`src/rtl/quadratic_inverse_map.sv`:
```
// quadratic_inverse_map: recovers x[n] = +/-sqrt((1 - x[n+1]) / r) in Q1.15 using one multiply and a bit-serial root.
// Define QMAP_INV_ROUND_EN to round the root to nearest instead of truncating it.
module quadratic_inverse_map (
  input  logic        clk,
  input  logic        reset,
  input  logic        in_valid,
  output logic        in_ready,
  input  logic [15:0] x_next,
  input  logic [15:0] r_inv,
  input  logic        branch,
  output logic        out_valid,
  input  logic        out_ready,
  output logic [15:0] x_prev,
  output logic        sat
);
  typedef enum logic [1:0] {IDLE, MUL, SQRT, DONE} state_t;
  state_t      r_state, w_state_nx;
  logic [15:0] r_x, r_rinv, r_x_prev;
  logic        r_branch, r_sat, r_sat_o, r_out_valid;
  logic [29:0] r_rad;
  logic [14:0] r_root;
  logic [15:0] r_rem;
  logic [3:0]  r_cnt;
  logic [16:0] w_d;
  logic [32:0] w_p;
  logic [17:0] w_rem_sh, w_trial;
  logic [15:0] w_rem_nx, w_m, w_mag;
  logic [14:0] w_root_nx;
  logic        w_ge, w_accept, w_last;
  assign in_ready  = r_state == IDLE;
  assign out_valid = r_out_valid;
  assign x_prev    = r_x_prev;
  assign sat       = r_sat_o;
  assign w_accept  = in_valid && in_ready;
  assign w_last    = r_state == SQRT && r_cnt == 4'd0;
  // d = 1.0 - x[n+1] spans 1..65536, so it needs the 17th bit
  assign w_d       = 17'h08000 - {r_x[15], r_x};
  assign w_p       = {16'd0, w_d} * {17'd0, r_rinv};
  // Restoring step: bring down two radicand bits, try subtracting 4*root+1
  assign w_rem_sh  = {r_rem, r_rad[29:28]};
  assign w_trial   = {1'b0, r_root, 2'b01};
  assign w_ge      = w_rem_sh >= w_trial;
  assign w_rem_nx  = 16'(w_ge ? w_rem_sh - w_trial : w_rem_sh);
  assign w_root_nx = {r_root[13:0], w_ge};
`ifdef QMAP_INV_ROUND_EN
  assign w_m = ({2'b0, w_rem_nx} > {3'b0, w_root_nx}) && w_root_nx != 15'h7FFF ?
               {1'b0, w_root_nx} + 16'd1 : {1'b0, w_root_nx};
`else
  assign w_m = {1'b0, w_root_nx};
`endif
  assign w_mag = r_sat ? 16'h7FFF : w_m;
  always_comb begin
    w_state_nx = r_state;
    case (r_state)
      IDLE:    w_state_nx = w_accept ? MUL : IDLE;
      MUL:     w_state_nx = SQRT;
      SQRT:    w_state_nx = r_cnt == 4'd0 ? DONE : SQRT;
      default: w_state_nx = out_ready ? IDLE : DONE;
    endcase
  end
  always_ff @(posedge clk or negedge reset)
    if (!reset) r_state <= IDLE;
    else        r_state <= w_state_nx;
  always_ff @(posedge clk or negedge reset) begin
    if (!reset) begin
      r_x <= '0;
      r_rinv <= '0;
      r_branch <= 1'b0;
      r_sat <= 1'b0;
      r_rad <= '0;
      r_root <= '0;
      r_rem <= '0;
      r_cnt <= '0;
      r_out_valid <= 1'b0;
      r_x_prev <= '0;
      r_sat_o <= 1'b0;
    end else begin
      if (w_accept) begin
        r_x <= x_next;
        r_rinv <= r_inv;
        r_branch <= branch;
      end
      if (r_state == MUL) begin
        r_sat <= |w_p[32:29];
        r_rad <= {w_p[28:0], 1'b0};
        r_root <= '0;
        r_rem <= '0;
        r_cnt <= 4'd14;
      end
      if (r_state == SQRT) begin
        r_rad <= {r_rad[27:0], 2'b00};
        r_root <= w_root_nx;
        r_rem <= w_rem_nx;
        r_cnt <= r_cnt - 4'd1;
      end
      // Result registers load on the last root step so out_valid rises with DONE
      if (w_last) begin
        r_out_valid <= 1'b1;
        r_x_prev <= r_branch ? 16'd0 - w_mag : w_mag;
        r_sat_o <= r_sat;
      end else if (r_state == DONE && out_ready) begin
        r_out_valid <= 1'b0;
      end
    end
  end
endmodule

```
`config.mk`:
```
export PLATFORM = asap7
export DESIGN_NAME = quadratic_inverse_map
export DESIGN_NICKNAME = d
export VERILOG_FILES = /design/src/rtl/quadratic_inverse_map.sv
export SDC_FILE = /design/constraint.sdc
export NUM_CORES = 1
export LEC_CHECK = 0
export ABC_AREA = 0
export ABC_CLOCK_PERIOD_IN_PS = 810
export BUFFER_PORTS_ARGS = -buffer_cell BUFx3_ASAP7_75t_R
export CAP_MARGIN = 15
export CORE_MARGIN = 2
export CORE_UTILIZATION = 45
export CORNER = BC
export CTS_BUF_LIST = BUFx16f_ASAP7_75t_R
export CTS_CLUSTER_SIZE = 12
export DETAILED_ROUTE_END_ITERATION = 8
export SYNTH_ARGS = -nofsm -noshare
export SYNTH_HDL_FRONTEND = slang
export SYNTH_SLANG_ARGS = --single-unit
```
`constraint.sdc`:
```
# times in ps, capacitances in fF
create_clock -name clk -period 810 [get_ports clk]
set_input_delay 40.5 -clock clk [delete_from_list [all_inputs] [get_ports clk]]
set_output_delay 40.5 -clock clk [all_outputs]
set_load 0.5 [all_outputs]
```
==> impl_metrics.csv, run 1 <==
group,metric,value,unit
run_status,status,"complete, no violations",
logic_synthesis,ys_top_cells_by_count,"INVx1, NOR2x1, FAx1, OR2x2, AO21x1",
sta,finalCritPeriodShare,96.3,%
clock_network,htree_levels,4,
logic_synthesis,synth_cells,1952,
logic_synthesis,synth_comb_area_leader,"simple AND/OR/NAND/NOR gates",
layout,layout-drive-gt1-share,31.7,%
routing,wl_per_cell,2.12,um
clock_network,clock_latency,54,ps
floorplanning,die_h,26.8,um
floorplanning,core,508,um^2
clock_network,numCtsBuffers,17,
floorplanning,die_area,716,um^2
logic_synthesis,yosysWarnings,1,
floorplanning,start_util,45.9,%
logic_synthesis,synthArstFlopShare,100,%
critical_path,critPathMostFrequentCell,"FAx1",
clock_network,clkTransAtPathRegs,9,ps
place,gp_congestion,0.581,
sta,fmax,1280,MHz
layout,final_cell_area,252,um^2
routing,drt_iter0_drc,464,
logic_synthesis,synthMostInstantiatedCell,"INVx1",
sta,relSlewSlack,42.1,%
logic_synthesis,synth-seq-cells,118,
sta,rsz0062_at_grt,"false",
clock_network,clock_sinks,118,
clock_network,cts_root_buf,"BUFx16f",
critical_path,reg2regPathDepth,29,
global_route,grt_pass1_vias,15300,
sta,setup_violations,0,
layout,diodes,0,
critical_path,slowest_delay,59,ps
global_route,track_usage,8.49,%
floorplanning,io_pins,56,
critical_path,arrival,826,ps
floorplanning,die_w,26.8,um
critical_path,path_class,"flop to flop",
logic_synthesis,synth_top_area_share,19.2,%
clock_network,cts_tree,"done",
layout,nets,2324,
clock_network,cts_repair_resize_count,0,
place,dpl_cell_area,242,um^2
sta,slew_viol_final,0,
routing,antenna_left,0,
min_path,hold_path_class,"input port to asynchronous set/reset pin",
sta,fin_crit,780,ps
global_route,grt_overflow_total,0,
logic_synthesis,synth_area,233,um^2
critical_path,cp-start-kind,"flop",
logic_synthesis,synthTopCellsByArea,"DFFASRHQNx1, FAx1, XNOR2x2",
sta,finClkSkew,9.89,ps
logic_synthesis,ys_seq_area_share,19.2,%
critical_path,crit_path_max_fanout,11,
place,dp_hpwl,3810,um
critical_path,critPathSlowestCell,"FAx1",
logic_synthesis,synth-simple-area-share,23.3,%
place,io_buffers,55,
logic_synthesis,synth_xor_area_share,12.1,%
routing,via_per_inst,7.08,
flow_run,drv_cap,0,
critical_path,endpoint_kind,"flop",
global_route,grt_pass1_wl,7880,um
logic_synthesis,ys.flop_type,"DFFASRHQNx1",
floorplanning,rows,83,
logic_synthesis,yosysTopAreaCell,"DFFASRHQNx1",
logic_synthesis,post_synth_num_cell_types,43,
routing,wl,4830,um
routing,drtPass1Iterations,4,
logic_synthesis,synth_compound_gate_area_share,15.7,%
layout,syn_to_final_growth,8.06,%
global_route,grt_max_degree,99,
logic_synthesis,syn_avg_cell_area,0.119,um^2
logic_synthesis,synthAdderAreaFrac,19.2,%
critical_path,cp.required,855,ps
sta,tns,0,ps
routing,num_vias,16100,
sta,finalHoldViolCount,0,
sta,tightest_slew,185,ps
clock_network,clock_path_buffers,2,
routing,drc,0,
## through the flow
stage	std cells	setup WS [ps]	hold WS (ps)	util (%)
after detailed placement	2205	21.0	39.1	47.6
after global placement	2205	29.2	38.7	47.6
after CTS	2271	14.5	5.58	49.5
final	2274	29.8	5.32	49.5
after floorplan	2069	65.2	23.6	-
after global routing	2274	4.33	8.02	49.5
## state kept, by name, summed over array words and instances, names as in the netlist
name	flops
r_x	16
r_rem	16
r_cnt	4
sat	1
r_sat	1
r_state	2
out_valid	1
r_rad	29
r_rinv	16
x_prev	16
r_root	15
r_branch	1
## path summary, 6_finish.rpt
| check | startpoint | to | slack, ps |
|---|---|---|---|
| max | r_x[3] | r_sat | 30 |
| min | reset | x_prev[11] | 5 |
| max reg2reg | r_x[3] | r_sat | 30 |
| min reg2reg | x_prev[0] | x_prev[0] | 39 |
| max in group asynchronous | reset | r_rinv[0] | 673 |
| min in group clk | out_ready | r_state[1] | 12 |
## logic make-up after synthesis
logic type,Yosys count
other,1
DFF,118
buffers and inverters,475
adders and majority gates,235
xor gates and xnor gates,176
AOI/OAI and AO/OA,336
and+or+nand+nor,611
## what timing repair did
item / CTS / global route
hold buffers: 34 / 0
endpoints found under the hold margin: 34 / 0
setup endpoints to repair: 0 / 5
setup buffers: 0 / 3
## worst max-delay path, delay by kind of cell, from the launching register on
family,cells,cell delay [ps]
xor gates and xnor gates,1,36
DFF,1,53
and+or+nand+nor,8,198
AOI/OAI and AO/OA,4,88
buffers and inverters,6,96
adders and majority gates,10,293
## routing by layer
| layer | global-route usage (%) | routed length (um) |
|---|---|---|
| M4 | 1.91 | 390 |
| M6 | 0 | 0 |
| M7 | 0 | 0 |
| M5 | 1.54 | 75 |
| M2 | 19.2 | 1810 |
| M3 | 18.3 | 2550 |
## cells in the final DEF, fill, tap and decap left out, types with 12 or more instances in the layout
cell type      n
AND3x1        45
OR3x1         41
BUFx2         34
TIEHIx1      118
XNOR2x2      122
AO221x1       12
AND2x2        58
AO22x1        17
BUFx16f       17
INVx1        360
XOR2x2        51
OR2x2        131
AO21x1       130
MAJx2         43
OA211x2       48
NAND2x1       87
OAI21x1       25
FAx1         192
OA21x2        47
NOR2x1       215
DFFASRHQNx1  118
BUFx3         87
AOI21x1       22
## area by class of cell
type	instances	area, um^2
Inverter	360	15.7
Clock inverter	15	1.66
Multi-Input combinational cell	1358	164
Fill cell	2728	256
Tie cell	118	5.16
Timing Repair Buffer	122	10.2
Clock buffer	17	5.45
Tap cell	166	4.84
Sequential cell	118	44.7
Power of run 1 is left out: the tool's default activity adds up to more than one toggle a clock period on the data nets, which glitch-free logic cannot reach.
==> inputs of run 2 (changes only) <==
--- a/config.mk
+++ b/config.mk
@@ -9,6 +9,7 @@
 export ABC_CLOCK_PERIOD_IN_PS = 810
 export BUFFER_PORTS_ARGS = -buffer_cell BUFx3_ASAP7_75t_R
 export CAP_MARGIN = 15
+export CORE_ASPECT_RATIO = 1.1
 export CORE_MARGIN = 2
 export CORE_UTILIZATION = 45
 export CORNER = BC
==> run 2 against run 1 <==
Net effect:
- flip-flop and latch count unchanged
- fmax up 0.88%
- sequential share of layout area about the same
- final cell count shrank 0.13%
- first-iteration DRC count fell by 24%
- register-to-register slack improved by 7 ps
- setup slack improved by 6.8 ps
- worst hold slack got worse by 1.3 ps
- non-clock buffer count fell by 11
- cell area is 0.23% lower
- routed wire length decreased by 1.1%
- critical endpoint unchanged
- highest routed layer unchanged
==> impl_metrics.csv, run 2 (synthesized netlist as in run 1, its figures left out) <==
group,metric,value,unit
global_route,grt_pass1_wl,7750,um
routing,wl_m3,2610,um
sta,fmax,1290,MHz
sta,rsz0062_at_grt,"false",
routing,wl_per_cell,2.10,um
min_path,hold_path_class,"input port to flop",
routing,wl_m2,1750,um
layout,layout-drive-gt1-share,31.2,%
routing,drt_iter0_drc,352,
routing,drc,0,
floorplanning,die_area,716,um^2
floorplanning,core,507,um^2
sta,finClkSkew,10.0,ps
routing,via_per_inst,6.99,
routing,drtPass1Iterations,4,
place,dp_hpwl,3830,um
layout,layout_common_cells,"INVx1, NOR2x1, FAx1",
layout,regMostFlops,"r_rad",
flow_run,drv_cap,0,
place,io_buffers,55,
sta,finalCritPeriodShare,95.5,%
sta,tns,0,ps
clock_network,clkTransAtPathRegs,10,ps
routing,highest_layer,"M5",
floorplanning,io_pins,56,
sta,relSlewSlack,25.0,%
sta,hold_ws,4.03,ps
place,gp_congestion,0.604,
floorplanning,rows,87,
global_route,grt_pass1_vias,15200,
global_route,grt_overflow_total,0,
critical_path,cp.required,852,ps
clock_network,clock_latency,53,ps
global_route,grt_max_degree,99,
critical_path,path_class,"flop to flop",
floorplanning,die_w,25.7,um
floorplanning,start_util,45.9,%
layout,diodes,0,
sta,setup_violations,0,
layout,nets,2313,
routing,antenna_left,0,
clock_network,numCtsBuffers,17,
clock_network,clock_path_buffers,2,
clock_network,htree_levels,4,
critical_path,arrival,815,ps
sta,slew_viol_final,0,
critical_path,crit_path_max_fanout,16,
clock_network,cts_tree,"done",
critical_path,endpoint_kind,"flop",
layout,largest_reg_flops,29,
global_route,track_usage,8.24,%
critical_path,cp-start-kind,"flop",
clock_network,clock_sinks,118,
floorplanning,die_h,27.9,um
routing,wl_m4,344,um
layout,syn_to_final_growth,7.81,%
sta,finalHoldViolCount,0,
sta,tightest_slew,240,ps
layout,final_common_cell,"INVx1",
sta,fin_crit,773,ps
routing,wl,4780,um
run_status,status,"complete, no violations",
clock_network,cts_root_buf,"BUFx16f",
routing,num_vias,15900,
-- run 2: final cells by class --
cell class | instances | area [um^2]
Clock buffer | 17 | 5.45
Clock inverter | 15 | 1.68
Fill cell | 2769 | 256
Inverter | 360 | 15.7
Multi-Input combinational cell | 1358 | 164
Sequential cell | 118 | 44.7
Tap cell | 174 | 5.07
Tie cell | 118 | 5.16
Timing Repair Buffer | 111 | 9.40
-- run 2: metal layers --
layer,GRT usage (%),vias to the layer above
M7,0,-
M6,0,0
M5,1.64,0
M4,1.90,48
M3,18.5,718
M2,17.7,9280
M1,-,5834
-- run 2: metrics by stage --
| step | setup WS (ps) | util [%] | cell area [um^2] | cells |
|---|---|---|---|---|
| 5_1_grt | 11.4 | 49.5 | 251 | 2271 |
| 2_1_floorplan | 65.2 | - | 238 | 2069 |
| 3_5_place_dp | 40.9 | 47.7 | 242 | 2210 |
| 6_report | 36.6 | 49.5 | 251 | 2271 |
| 4_1_cts | 29.1 | 49.5 | 251 | 2271 |
| 3_3_place_gp | 44.6 | 47.7 | 242 | 2210 |
-- run 2: critical path, cell delays in order, from the launching register on --
cell,delay [ps]
DFFASRHQNx1,53
AND5x2,39
AND3x2,31
AND2x2,19
XNOR2x2,44
OR2x2,28
FAx1,48
FAx1,39
INVx1,14
FAx1,34
INVx1,12
FAx1,30
INVx1,14
FAx1,30
INVx1,14
FAx1,61
OR2x2,29
MAJx2,21
MAJx2,20
AO21x1,15
OA211x2,30
MAJx2,21
MAJx2,24
OA211x2,26
AND3x1,12
OR5x1,31
OA31x2,17
-- run 2: worst paths after layout --
path,start,endpoint,slack [ps],depth (start not counted)
max,r_x[3],r_sat,37,26
min,x_next[11],r_x[11],4,2
max reg2reg,r_x[3],r_sat,37,26
min reg2reg,x_prev[0],x_prev[0],39,1
max in group asynchronous,reset,r_rad[3],689,2
min in group asynchronous,reset,x_prev[0],5,1
-- run 2: what timing repair did --
action	in CTS	in global routing
hold buffers	29	0
gates resized for setup	0	0
hold endpoints to repair	29	0
setup buffers	0	0
Power of run 2 is left out for the same reason.
==> inputs of run 3 (changes only) <==
--- a/config.mk
+++ b/config.mk
@@ -13,9 +13,9 @@
 export CORE_MARGIN = 2
 export CORE_UTILIZATION = 45
 export CORNER = BC
-export CTS_BUF_LIST = BUFx16f_ASAP7_75t_R
 export CTS_CLUSTER_SIZE = 12
 export DETAILED_ROUTE_END_ITERATION = 8
+export GPL_TIMING_DRIVEN = 0
 export SYNTH_ARGS = -nofsm -noshare
 export SYNTH_HDL_FRONTEND = slang
 export SYNTH_SLANG_ARGS = --single-unit
==> run 3 against run 2 <==
Net effect:
- routed wire length is 15% higher
- flip-flop and latch count stayed put
- die area unchanged
- largest cell class unchanged
- final cell count grew 6.0%
==> impl_metrics.csv, run 3 (synthesized netlist as in run 1, its figures left out) <==
group,metric,value,unit
critical_path,arrival,824,ps
routing,drc,0,
sta,tightest_slew,137,ps
routing,wl,5480,um
routing,wl_m2,1890,um
sta,relSlewSlack,57.2,%
critical_path,endpoint_kind,"flop",
layout,diodes,0,
sta,fmax,1280,MHz
routing,wl_m4,426,um
floorplanning,die_h,27.9,um
place,dpl_cell_area,249,um^2
place,gp_congestion,0.620,
sta,finalHoldViolCount,0,
floorplanning,io_pins,56,
place,io_buffers,55,
sta,fin_crit,780,ps
critical_path,path_class,"flop to flop",
layout,syn_to_final_growth,12.1,%
critical_path,cp-start-kind,"flop",
critical_path,critPathSlowestCell,"FAx1",
layout,n_fill_cell,2766,
layout,final_common_cell,"INVx1",
routing,drt_iter0_drc,350,
sta,rsz0062_at_grt,"false",
min_path,hold_path_class,"input port to flop",
layout,final_cell_area,261,um^2
place,dp_hpwl,4540,um
floorplanning,start_util,45.9,%
global_route,use_m3,21.8,%
global_route,m4_usage,2.25,%
floorplanning,core,507,um^2
critical_path,critPathMostFrequentCell,"FAx1",
critical_path,slowest_delay,73,ps
sta,finalCritPeriodShare,96.3,%
routing,wl_per_cell,2.27,um
clock_network,clock_latency,69,ps
clock_network,cts_tree,"done",
floorplanning,die_area,716,um^2
layout,largest_reg_flops,29,
floorplanning,rows,87,
critical_path,crit_path_max_fanout,10,
global_route,grt_overflow_total,0,
global_route,track_usage,9.42,%
global_route,use_m2,19.4,%
sta,slew_viol_final,0,
sta,tns,0,ps
critical_path,cp.required,855,ps
flow_run,drv_cap,0,
routing,drtPass1Iterations,4,
routing,via_per_inst,6.98,
layout,layout-drive-gt1-share,35.5,%
global_route,grt_pass1_wl,8610,um
clock_network,clock_path_buffers,2,
routing,wl_m3,3060,um
sta,setup_violations,0,
clock_network,clock_sinks,118,
sta,finClkSkew,13.1,ps
layout,layout_common_cells,"INVx1, NOR2x1, FAx1",
layout,utilization,51.5,%
layout,nets,2449,
global_route,grt_max_degree,50,
floorplanning,die_w,25.7,um
routing,num_vias,16800,
global_route,grt_most_used_layer,"M3",
clock_network,numCtsBuffers,17,
run_status,status,"complete, no violations",
clock_network,htree_levels,4,
routing,antenna_left,0,
clock_network,cts_root_buf,"BUFx8",
layout,regMostFlops,"r_rad",
clock_network,clkTransAtPathRegs,11,ps
global_route,grt_pass1_vias,16000,
==> run 3: routing by layer <==
metal,part of all wire (%),vias up
M1,-,6108
M2,34,9756
M3,56,861
M4,7.8,75
M5,1.9,2
M6,0,0
M7,0,-
==> run 3: final timing paths <==
check                           startpoint   endpoint  slack [ps]  depth (start not counted)
worst min-delay path            x_next[12]    r_x[12]           7                          4
worst max-delay path                r_x[2]  r_rad[29]          30                         27
max in group asynchronous            reset  r_rinv[7]         711                          3
min in group asynchronous            reset  x_prev[0]          11                          2
worst max register to register      r_x[2]  r_rad[29]          30                         27
worst min register to register   x_prev[0]  x_prev[0]          40                          1
==> run 3: area by class of cell <==
cell class              instances  area (um^2)  area share (%)
plain buffers                 114         8.51            3.26
clock buffers                  20         5.89            2.25
clock inverters                12         1.09           0.418
inverters                     360         15.7            6.03
multi-input cells            1358          164            62.8
flip-flops and latches        118         44.7            17.1
well taps                     174         5.07            1.94
tie cells                     118         5.16            1.98
repair buffers                133         11.1            4.25
==> run 3: repair_timing <==
| action | CTS | global route |
|---|---|---|
| endpoints found under the hold margin | 59 | 0 |
| hold buffers | 68 | 0 |
| gates resized for setup | 0 | 2 |
| setup endpoints to repair | 0 | 6 |
| setup buffers | 0 | 8 |
==> run 3: critical path: cells and delay by family (launching register included) <==
kind | cells | cell delay [ps]
compound gates | 8 | 188
fa+ha+maj | 6 | 226
flops | 1 | 42
buf+inv | 7 | 123
xor+xnor | 2 | 60
simple gates | 4 | 104
==> run 3: per-stage QoR <==
step                      setup slack [ps]  instances  hold slack [ps]
after floorplan                       65.2       2069             23.6
after CTS                             6.32       2400             2.56
after global placement                16.7       2298             39.0
after detailed placement              13.7       2300             39.8
after global routing                 0.170       2407            0.318
final                                 30.3       2407             7.39
Power of run 3 is left out for the same reason.
